==> config.mk <==
export PLATFORM = asap7
export DESIGN_NAME = reg_readout_flat
export DESIGN_NICKNAME = d
export VERILOG_FILES = /design/src/rtl/reg_readout_if.sv /design/src/rtl/reg_readout.sv /design/src/flat_wrapper.sv
export SDC_FILE = /design/constraint.sdc
export NUM_CORES = 1
export LEC_CHECK = 0
export ABC_AREA = 1
export BUFFER_PORTS_ARGS = -buffer_cell BUFx2_ASAP7_75t_R
export CAP_MARGIN = 20
export CORE_ASPECT_RATIO = 1.25
export CORE_MARGIN = 1
export CORE_UTILIZATION = 50
export CORNER = WC
export DETAILED_ROUTE_END_ITERATION = 8
export PLACE_DENSITY = 0.73
export REMOVE_ABC_BUFFERS = 1
export SYNTH_ARGS = -nofsm -noshare
export SYNTH_HDL_FRONTEND = slang
export SYNTH_SLANG_ARGS = --single-unit
==> constraint.sdc <==
# times in ps, capacitances in fF
create_clock -name clk -period 533 [get_ports clk]
set_input_delay 79.95 -clock clk [delete_from_list [all_inputs] [get_ports clk]]
set_output_delay 79.95 -clock clk [all_outputs]
set_load 5 [all_outputs]
==> src/rtl/reg_readout_if.sv <==
// Parallel-capture / serial-readout bus between a requester and reg_readout.
// The master drives req, D and sready; the slave returns the serial stream and status.
interface reg_readout_if #(
  parameter int unsigned WIDTH = 32
);
  logic             req;
  logic [WIDTH-1:0] D;
  logic             sready;
  logic             sout;
  logic             svalid;
  logic             busy;
  logic             done;

  modport master (
    output req, D, sready,
    input  sout, svalid, busy, done
  );

  modport slave (
    input  req, D, sready,
    output sout, svalid, busy, done
  );
endinterface

==> src/rtl/reg_readout.sv <==
// Captures a parallel word on request and streams it MSB first over a valid/ready
// serial link, followed by an even-parity bit and a one-cycle done pulse.
module reg_readout #(
  parameter int unsigned WIDTH = 32
) (
  input logic         clk,
  input logic         reset,
  reg_readout_if.slave bus
);

  localparam int unsigned CntW = $clog2(WIDTH + 1);

  typedef enum logic [1:0] {StIdle, StShift, StParity, StDone} state_e;

  state_e             state_q, state_d;
  logic [WIDTH-1:0]   shreg_q, shreg_d;
  logic [CntW-1:0]    cnt_q, cnt_d;
  logic               parity_q, parity_d;

  always_ff @(posedge clk) begin
    if (reset) begin
      state_q  <= StIdle;
      shreg_q  <= '0;
      cnt_q    <= '0;
      parity_q <= 1'b0;
    end else begin
      state_q  <= state_d;
      shreg_q  <= shreg_d;
      cnt_q    <= cnt_d;
      parity_q <= parity_d;
    end
  end

  always_comb begin
    state_d  = state_q;
    shreg_d  = shreg_q;
    cnt_d    = cnt_q;
    parity_d = parity_q;
    unique case (state_q)
      StIdle: begin
        if (bus.req) begin
          shreg_d  = bus.D;
          cnt_d    = CntW'(WIDTH);
          parity_d = ^bus.D;
          state_d  = StShift;
        end
      end
      StShift: begin
        // svalid is always high here, so sready alone qualifies the transfer.
        if (bus.sready) begin
          shreg_d = shreg_q << 1;
          cnt_d   = cnt_q - CntW'(1);
          if (cnt_q == CntW'(1)) state_d = StParity;
        end
      end
      StParity: begin
        if (bus.sready) state_d = StDone;
      end
      StDone: begin
        state_d = StIdle;
      end
      default: begin
        state_d = StIdle;
      end
    endcase
  end

  always_comb begin
    bus.sout   = 1'b0;
    bus.svalid = 1'b0;
    bus.done   = 1'b0;
    bus.busy   = (state_q != StIdle);
    unique case (state_q)
      StShift: begin
        bus.svalid = 1'b1;
        bus.sout   = shreg_q[WIDTH-1];
      end
      StParity: begin
        bus.svalid = 1'b1;
        bus.sout   = parity_q;
      end
      StDone: begin
        bus.done = 1'b1;
      end
      default: ;
    endcase
  end

endmodule

==> src/flat_wrapper.sv <==
// flat-port wrapper written by rule: the top's interface ports become plain ports
module reg_readout_flat 
#(
  parameter int unsigned WIDTH = 32
)
  (clk, reset, bus_req, bus_D, bus_sready, bus_sout, bus_svalid, bus_busy, bus_done);
  reg_readout_if #(.WIDTH(WIDTH)) bus_i ();
  input logic clk;
  input logic reset;
  input wire logic [$bits(bus_i.req)-1:0] bus_req;
  input wire logic [$bits(bus_i.D)-1:0] bus_D;
  input wire logic [$bits(bus_i.sready)-1:0] bus_sready;
  output wire logic [$bits(bus_i.sout)-1:0] bus_sout;
  output wire logic [$bits(bus_i.svalid)-1:0] bus_svalid;
  output wire logic [$bits(bus_i.busy)-1:0] bus_busy;
  output wire logic [$bits(bus_i.done)-1:0] bus_done;
  assign bus_i.req = bus_req;
  assign bus_i.D = bus_D;
  assign bus_i.sready = bus_sready;
  assign bus_sout = bus_i.sout;
  assign bus_svalid = bus_i.svalid;
  assign bus_busy = bus_i.busy;
  assign bus_done = bus_i.done;
  reg_readout #(.WIDTH(WIDTH)) u_core (.clk(clk), .reset(reset), .bus(bus_i));
endmodule
==> results of run 1 <==
## placed cells by master (no fill, tap or decap), types with 3 or more instances in the layout
master	count
DFFHQNx1	41
BUFx2	46
NAND2x1	31
OA211x2	4
XOR2x2	27
AO21x1	33
NOR2x1	8
AOI21x1	33
AND2x2	6
XNOR2x2	3
INVx1	17
OA21x2	36
AND3x1	3
## cell families after synthesis
logic type      count (synthesis)  share of synthesized area
simple gates                   56                      0.147
flops                          41                      0.333
xor+xnor                       30                      0.134
compound gates                111                      0.321
buf+inv                        37                     0.0662
## flip-flops by register name (all words and copies together), names as in the netlist
register	cells
u_core.cnt_q	6
u_core.parity_q	1
u_core.shreg_q	32
u_core.state_q	2
## area by class of cell
class	instances	area, µm²	share of cell area
Multi-Input combinational cell	197	21.6	0.535
Sequential cell	41	12.0	0.296
Timing Repair Buffer	44	3.37	0.0834
Tap cell	68	1.98	0.0491
Inverter	19	0.904	0.0224
Clock buffer	6	0.569	0.0141
## per-stage QoR
step | utilization | power (mW) | cells | setup TNS, ps | area (µm²)
3_5_place_dp | 0.578 | 0.287 | 369 | 0 | 39.8
4_1_cts | 0.586 | 0.320 | 375 | 0 | 40.4
5_1_grt | 0.586 | 0.331 | 375 | 0 | 40.4
2_1_floorplan | - | 0.261 | 257 | -5.00 | 34.4
6_report | 0.586 | 0.318 | 375 | 0 | 40.4
3_3_place_gp | 0.578 | 0.286 | 369 | 0 | 39.8
## final timing paths
path,start,end,slack [ps],cells past startpoint
worst max-delay path,u_core.state_q[1],bus_sout,77,4
worst min-delay path,bus_D[3],u_core.shreg_q[3],52,4
worst max register to register,u_core.state_q[0],u_core.shreg_q[17],89,6
worst min register to register,u_core.shreg_q[2],u_core.shreg_q[3],91,2
## worst reg2reg max path: stages (launching register included)
cell      delay, ps
DFFHQNx1        128
INVx1            53
AND3x4           54
NOR2x2           21
INVx4            48
BUFx2           102
AOI21x1          34
## per-layer routing
metal / wire length, µm / global-route usage / up-vias / share of wire
M7: 0 / 0 / - / 0
M6: 0 / 0 / 0 / 0
M5: 30 / 0.0293 / 0 / 0.053
M4: 42 / 0.0272 / 28 / 0.074
M3: 270 / 0.131 / 93 / 0.48
M2: 224 / 0.141 / 1213 / 0.40
M1: - / - / 980 / -
## where the power goes
group | leakage, nW | internal (mW) | total (mW) | switching, mW
logic | 300 | 0.0756 | 0.161 | 0.0847
clock network | 8.96 | 0.0137 | 0.0353 | 0.0216
registers | 114 | 0.109 | 0.122 | 0.0135
total | 423 | 0.198 | 0.318 | 0.120
==> out/results.txt, run 1 <==
status - finished, final reports clean
Vias/cell - 6.17
first-pass GRT wire length - 962 µm
cts repair resizes - 0
I/O Buffers - 39
Post-synth top cells - DFFHQNx1 (41), OA21x2 (36), AO21x1 (33), AOI21x1 (33), NAND2x1 (31)
largest net degree at the start of global routing - 34
worst-margin pin slew - 187 ps
Synth Instances - 275
most common cell in the netlist - DFFHQNx1
Residual DRC - 0
die height - 11.5 µm
CP top delay family - flip-flops
GRT Total Usage - 0.0669
max-cap viol count - 0
post-layout net count - 344
Mapped Area - 35.9 µm²
min setup slack post-route - 76.8 ps
core area - 68.9 µm²
Clock Path Buffers - 2
CTS clock-pin slew for the worst setup and hold paths - 59 ps
Top FF cell, synth - DFFHQNx1
P per Cell Area - 7880 nW/µm²
Final HPWL DP - 413 µm
Critical Path End Type - output port
worst vdd ir - 2100 µV
skew final - 10.3 ps
Placement Rows - 34
Ports - 40
clk root buf - BUFx2
Rel. slew slack - 0.415
max-slew violations - 0
WL/cell - 1.51 µm
HP Class - input port to flop
synthesis-to-finish area growth - 12.4%
Critical Path AT - 376 ps
mean post-synth cell area - 0.131 µm²
number of synthesized register bits - 41
pre-CTS setup slack - 102 ps
CTS buffer count - 5
Syn. warnings - 1
post-synth top area share - 0.333
total congestion overflow - 0
Fin Hold WS - 52.1 ps
Max FO, Critical Path - 6
RSZ-0062 raised after global routing - false
Critical Path Source Type - flop
ys async rst share - 0
Final Hold Fails - 0
crit path time final - 456 ps
FILL cells - 372
final setup fails - 0
CTS Hold Bufs - 0
die footprint - 110 µm²
clock sink total - 41
layout cell share with drive strength beyond 1 - 0.440
area leader, netlist - DFFHQNx1
setup bufs post-CTS - 0
H-tree depth - 2
register area share after synthesis - 0.333
Area contributors post-synth - DFFHQNx1 (33%), XOR2x2 (12%), AOI21x1 (11%)
Critical Setup Path Class - flop to output port
Vias - 2,314
CTS tree - built
crit-path max cell delay - 128 ps
first-pass iteration count of the detailed router - 4
diode count - 0
vias in the first global route - 2,359
slowest CP cell - DFFHQNx1
number of DRC markers in iteration 0 - 87
clock latency on the worst-skew pair - 80 ps
Peak Freq - 2190 MHz
Antenna Nets Post-Route - 0
Distinct cells, synth - 26
leak pwr - 423 nW
GPL Wtd Cong - 0.526
die width - 9.58 µm
Worst Path Buf+Inv - 2
Crit path required time - 453 ps
fin crit share - 0.856
CP cell instances - INVx1, NOR2x1, AO22x1, BUFx2
initial core utilization - 0.521
final wirelength - 567 µm
Note: power is estimated with default switching activity, not from simulation.
==> run 2, diff against run 1 <==
==> constraint.sdc (replaced) <==
# times in ps, capacitances in fF
create_clock -name clk -period 500 [get_ports clk]
set_input_delay 75 -clock clk [delete_from_list [all_inputs] [get_ports clk]]
set_output_delay 75 -clock clk [all_outputs]
set_load 5 [all_outputs]
==> run 2 against run 1 <==
Compared with the run above:
- worst hold slack got worse by 12 ps
- clock skew fell by 0.35 ps
- via count rose by 1.5%
- die area did not move
- first-iteration DRC count fell by 49%
- clock-buffer cell count fell by 1
- worst setup slack got worse by 37 ps
- sequential power rose by 7%
- largest cell class unchanged
- non-clock buffer count rose by 1
- routed wire length rose by 4.2%
- register-to-register slack got worse by 40 ps
- critical endpoint unchanged
- utilization rose by 0.28 points
==> out/results.txt, run 2 (synthesis gave the netlist of run 1 again) <==
worst vdd ir - 2000 µV
die footprint - 110 µm²
worst setup path startpoint - u_core.state_q[1]
die width - 9.58 µm
RSZ-0062 raised after global routing - false
diode count - 0
CTS tree - built
clk root buf - BUFx2
Max FO, Critical Path - 6
register-to-register setup slack - 49 ps
first-pass GRT wire length - 1010 µm
HP Class - input port to flop
I/O Buffers - 39
Crit path required time - 425 ps
cts repair resizes - 0
final core occ - 0.589
Setup Total Neg Slack - 0 ps
Fin Hold WS - 40.4 ps
WL/cell - 1.56 µm
Critical Path Source Type - flop
max-slew violations - 0
Critical Setup Path Class - flop to output port
synthesis-to-finish area growth - 12.9%
initial core utilization - 0.521
Final Hold Fails - 0
Top Registers - u_core.shreg_q: 32 flops, u_core.cnt_q: 6 flops, u_core.state_q: 2 flops
most common cell after layout, fill and taps aside - BUFx2
CTS Hold Bufs - 0
Final HPWL DP - 426 µm
Placement Rows - 34
max reg flops - 32
post-layout net count - 345
Antenna Nets Post-Route - 0
setup bufs post-CTS - 0
core area - 68.9 µm²
first-pass iteration count of the detailed router - 2
Ports - 40
hold path start - bus_D[22]
final instance area - 40.6 µm²
clock sink total - 41
max-cap viol count - 0
worst-margin pin slew - 193 ps
largest net degree at the start of global routing - 34
crit path time final - 460 ps
vias in the first global route - 2,418
GRT Total Usage - 0.0701
skew final - 9.92 ps
commonest cells after routing, fill and taps aside - BUFx2 (47), DFFHQNx1 (41), OA21x2 (36), AO21x1 (33), AOI21x1 (33)
die height - 11.5 µm
total congestion overflow - 0
H-tree depth - 2
Peak Freq - 2170 MHz
Critical Path End Type - output port
reg2reg start - u_core.state_q[0]
CTS clock-pin slew for the worst setup and hold paths - 67 ps
status - finished, final reports clean
DP Area - 39.9 µm²
Vias - 2,348
clock latency on the worst-skew pair - 84 ps
Critical Path AT - 385 ps
Post-Place Cells - 370
Vias/cell - 6.21
leak pwr - 426 nW
final setup fails - 0
GPL Wtd Cong - 0.512
number of DRC markers in iteration 0 - 44
Largest Register - u_core.shreg_q
Residual DRC - 0
P per Cell Area - 8430 nW/µm²
layout cell share with drive strength beyond 1 - 0.445
final wirelength - 591 µm
CTS buffer count - 5
Final Instance Count excl. Fillers - 378
Clock Path Buffers - 2
fin crit share - 0.921
Rel. slew slack - 0.398
-- run 2: where the power goes --
part	total, mW	internal [mW]	switching, mW	leakage (nW)
Combinational	0.174	0.0817	0.0915	303
Clock	0.0379	0.0108	0.0271	8.96
Sequential	0.131	0.116	0.0147	114
-- run 2: worst max-delay path: stages (launching register included) --
cell and delay, ps:
DFFHQNx1 130, INVx1 39, NOR2x1 38, AO22x1 50, BUFx2 42
-- run 2: worst paths after layout --
| kind | endpoint | depth (start not counted) |
|---|---|---|
| min | u_core.shreg_q[22] | 4 |
| min reg2reg | u_core.shreg_q[22] | 2 |
| max reg2reg | u_core.cnt_q[0] | 6 |
| max | bus_sout | 4 |
-- run 2: cell type report --
| type | instances | area, µm² |
|---|---|---|
| multi-input combinational | 197 | 21.6 |
| clock buffer | 5 | 0.365 |
| timing repair buffer | 45 | 3.50 |
| clock inverter | 3 | 0.262 |
| sequential | 41 | 12.0 |
| tap | 68 | 1.98 |
| fill | 395 | 28.3 |
| inverter | 19 | 0.904 |
-- run 2: routing by layer --
metal | GRT usage | wire length, µm | vias up
M1 | - | - | 984
M2 | 0.147 | 225 | 1241
M3 | 0.140 | 287 | 95
M4 | 0.0260 | 45 | 28
M5 | 0.0296 | 32 | 0
M6 | 0 | 0 | 0
M7 | 0 | 0 | -
-- run 2: stage by stage --
| step | setup WS (ps) | power, mW |
|---|---|---|
| 2_1_floorplan | -38.0 | 0.278 |
| 3_3_place_gp | 78.2 | 0.306 |
| 6_report | 39.7 | 0.342 |
| 4_1_cts | 39.2 | 0.343 |
| 5_1_grt | 20.8 | 0.356 |
| 3_5_place_dp | 67.4 | 0.307 |
==> run 3, diff against run 2 <==
--- a/config.mk
+++ b/config.mk
@@ -5,7 +5,6 @@
 export SDC_FILE = /design/constraint.sdc
 export NUM_CORES = 1
 export LEC_CHECK = 0
-export ABC_AREA = 1
 export BUFFER_PORTS_ARGS = -buffer_cell BUFx2_ASAP7_75t_R
 export CAP_MARGIN = 20
 export CORE_ASPECT_RATIO = 1.25
==> run 3 against run 2 <==
Compared with the run above:
- non-clock buffer count is 6 higher
- clock-buffer cell count grew 3
- critical path type unchanged
- die area shrank 2.0%
- first-iteration DRC count grew 20%
- area after synthesis is 2.5% lower
==> out/results.txt, run 3 <==
status - finished, final reports clean
Simple-Gate Fraction of Synth Area - 0.142
max reg flops - 32
WL/cell - 1.63 µm
most common cell after layout, fill and taps aside - BUFx2
clock latency on the worst-skew pair - 81 ps
Top FF cell, synth - DFFHQNx1
slowest CP cell - DFFHQNx2
diode count - 0
most common cell in the netlist - DFFHQNx1
Vias/cell - 6.64
Ports - 40
XOR/XNOR Fraction of Synth Area - 0.148
CP top delay family - buffers and inverters
mean post-synth cell area - 0.149 µm²
CTS tree - built
first-pass iteration count of the detailed router - 2
post-layout net count - 310
Distinct cells, synth - 27
Placement Rows - 34
clk root buf - BUFx2
DP Area - 38.7 µm²
Antenna Nets Post-Route - 0
skew final - 7.95 ps
max-slew violations - 0
total congestion overflow - 0
first-pass GRT wire length - 923 µm
final setup fails - 0
post-synthesis adder-cell area fraction - 0
register area share after synthesis - 0.341
crit-path max cell delay - 122 ps
vias in the first global route - 2,256
worst-margin pin slew - 176 ps
area leader, netlist - DFFHQNx1
RSZ-0062 raised after global routing - false
Rel. slew slack - 0.449
synthesis-to-finish area growth - 14.1%
core area - 68.4 µm²
Largest Register - u_core.shreg_q
switching portion of total power - 0.288
Vias - 2,278
clock sink total - 41
crit path time final - 470 ps
H-tree depth - 2
largest family of logic cells by synthesized area - compound AO/OA/AOI/OAI gates
CP cell instances - NAND2x1, BUFx4, OAI22x1, BUFx2
Mapped Area - 35.0 µm²
P per Cell Area - 5070 nW/µm²
switching power - 0.0583 mW
clock network power share - 0.232
final core occ - 0.584
post-synth top area share - 0.341
Logic pwr share - 0.315
Synth Instances - 235
Critical Path Source Type - flop
number of synthesized register bits - 41
CTS buffer count - 5
final wirelength - 560 µm
Final Hold Fails - 0
final instance area - 40.0 µm²
commonest cells after routing, fill and taps aside - BUFx2 (53), DFFHQNx1 (40), NAND2x1 (35), OA211x2 (30), AOI211x1 (29)
Crit path required time - 425 ps
die height - 11.4 µm
Peak Freq - 2130 MHz
Sequential Power Share - 0.453
die width - 9.49 µm
Post-synth top cells - DFFHQNx1 (41), NAND2x1 (35), OA211x2 (30), AOI211x1 (29), XNOR2x2 (24)
Critical Setup Path Class - flop to output port
number of DRC markers in iteration 0 - 53
GRT Total Usage - 0.0675
max-cap viol count - 0
I/O Buffers - 39
Final HPWL DP - 406 µm
Residual DRC - 0
Syn. warnings - 1
Top Registers - u_core.shreg_q: 32 flops, u_core.cnt_q: 6 flops, u_core.state_q: 2 flops
GPL Wtd Cong - 0.549
Critical Path AT - 395 ps
Critical Path End Type - output port
Clock Path Buffers - 2
ys async rst share - 0
HP Class - input port to flop
Worst Path Buf+Inv - 2
Area contributors post-synth - DFFHQNx1 (34%), AOI211x1 (14%), XNOR2x2 (11%)
largest net degree at the start of global routing - 36
fin crit share - 0.939
Max FO, Critical Path - 26
initial core utilization - 0.512
Compound-Gate Fraction of Synth Area - 0.308
CTS Hold Bufs - 0
layout cell share with drive strength beyond 1 - 0.484
Pint - 0.144 mW
FILL cells - 369
worst vdd ir - 1310 µV
die footprint - 108 µm²
CTS clock-pin slew for the worst setup and hold paths - 57 ps
leak pwr - 398 nW
## run 3: worst register-to-register path, delay by kind of cell, from the launching register on
kind | cells | stage delay, ps
AND/OR/NAND/NOR | 1 | 47
AO/OA/AOI/OAI | 3 | 151
flip-flops | 1 | 102
buffers and inverters | 2 | 103
## run 3: power groups by stage
stage | clock network [mW] | logic, mW | registers [mW]
finish | 0.0470 | 0.0637 | 0.0918
global route | 0.0500 | 0.0668 | 0.0923
CTS | 0.0474 | 0.0636 | 0.0919
detailed placement | 0 | 0.0633 | 0.0950
global placement | 0 | 0.0631 | 0.0950
floorplan | 0 | 0.0516 | 0.0943
## run 3: cells by family (layout without fill, tap and decap cells)
| logic type | count (synthesis) | after routing |
|---|---|---|
| AOI/OAI and AO/OA | 79 | 79 |
| xor gates and xnor gates | 32 | 32 |
| buffers and inverters | 27 | 67 |
| DFF | 41 | 41 |
| and+or+nand+nor | 56 | 56 |
## run 3: what timing repair did
item | in CTS | in global routing
setup buffers | 0 | 5
setup endpoints to repair | 0 | 2
gates resized for setup | 0 | 2
## run 3: area by class of cell
class	count	area, µm²	share of cell area
Multi-Input combinational cell	167	21.0	0.524
Timing Repair Buffer	51	3.85	0.0963
Inverter	8	0.365	0.00912
Tap cell	68	1.98	0.0496
Sequential cell	41	12.0	0.300
Clock buffer	8	0.846	0.0212
## run 3: worst paths after layout
check	startpoint	endpoint	slack, ps	cells after the start
worst min register to register	u_core.shreg_q[18]	u_core.shreg_q[18]	83	1
worst min-delay path	bus_req	u_core.state_q[0]	36	4
worst max register to register	u_core.state_q[0]	u_core.shreg_q[19]	72	6
worst max-delay path	u_core.state_q[1]	bus_sout	30	4
## run 3: per-layer routing
| metal | global-route usage | wire length (µm) |
|---|---|---|
| M7 | 0 | 0 |
| M6 | 0 | 0 |
| M5 | 0.0276 | 26 |
| M4 | 0.0254 | 42 |
| M3 | 0.139 | 286 |
| M2 | 0.137 | 205 |
## run 3: per-stage QoR
stage | power [mW] | cells | hold slack (ps) | TNS [ps] | setup slack [ps]
final | 0.202 | 343 | 36.4 | 0 | 30.3
after global routing | 0.209 | 343 | 31.9 | 0 | 12.8
after CTS | 0.203 | 338 | 34.8 | 0 | 2.76
after detailed placement | 0.158 | 330 | 83.4 | 0 | 78.6
after global placement | 0.158 | 330 | 83.5 | 0 | 78.9
after floorplan | 0.146 | 216 | 66.3 | -3142 | -129
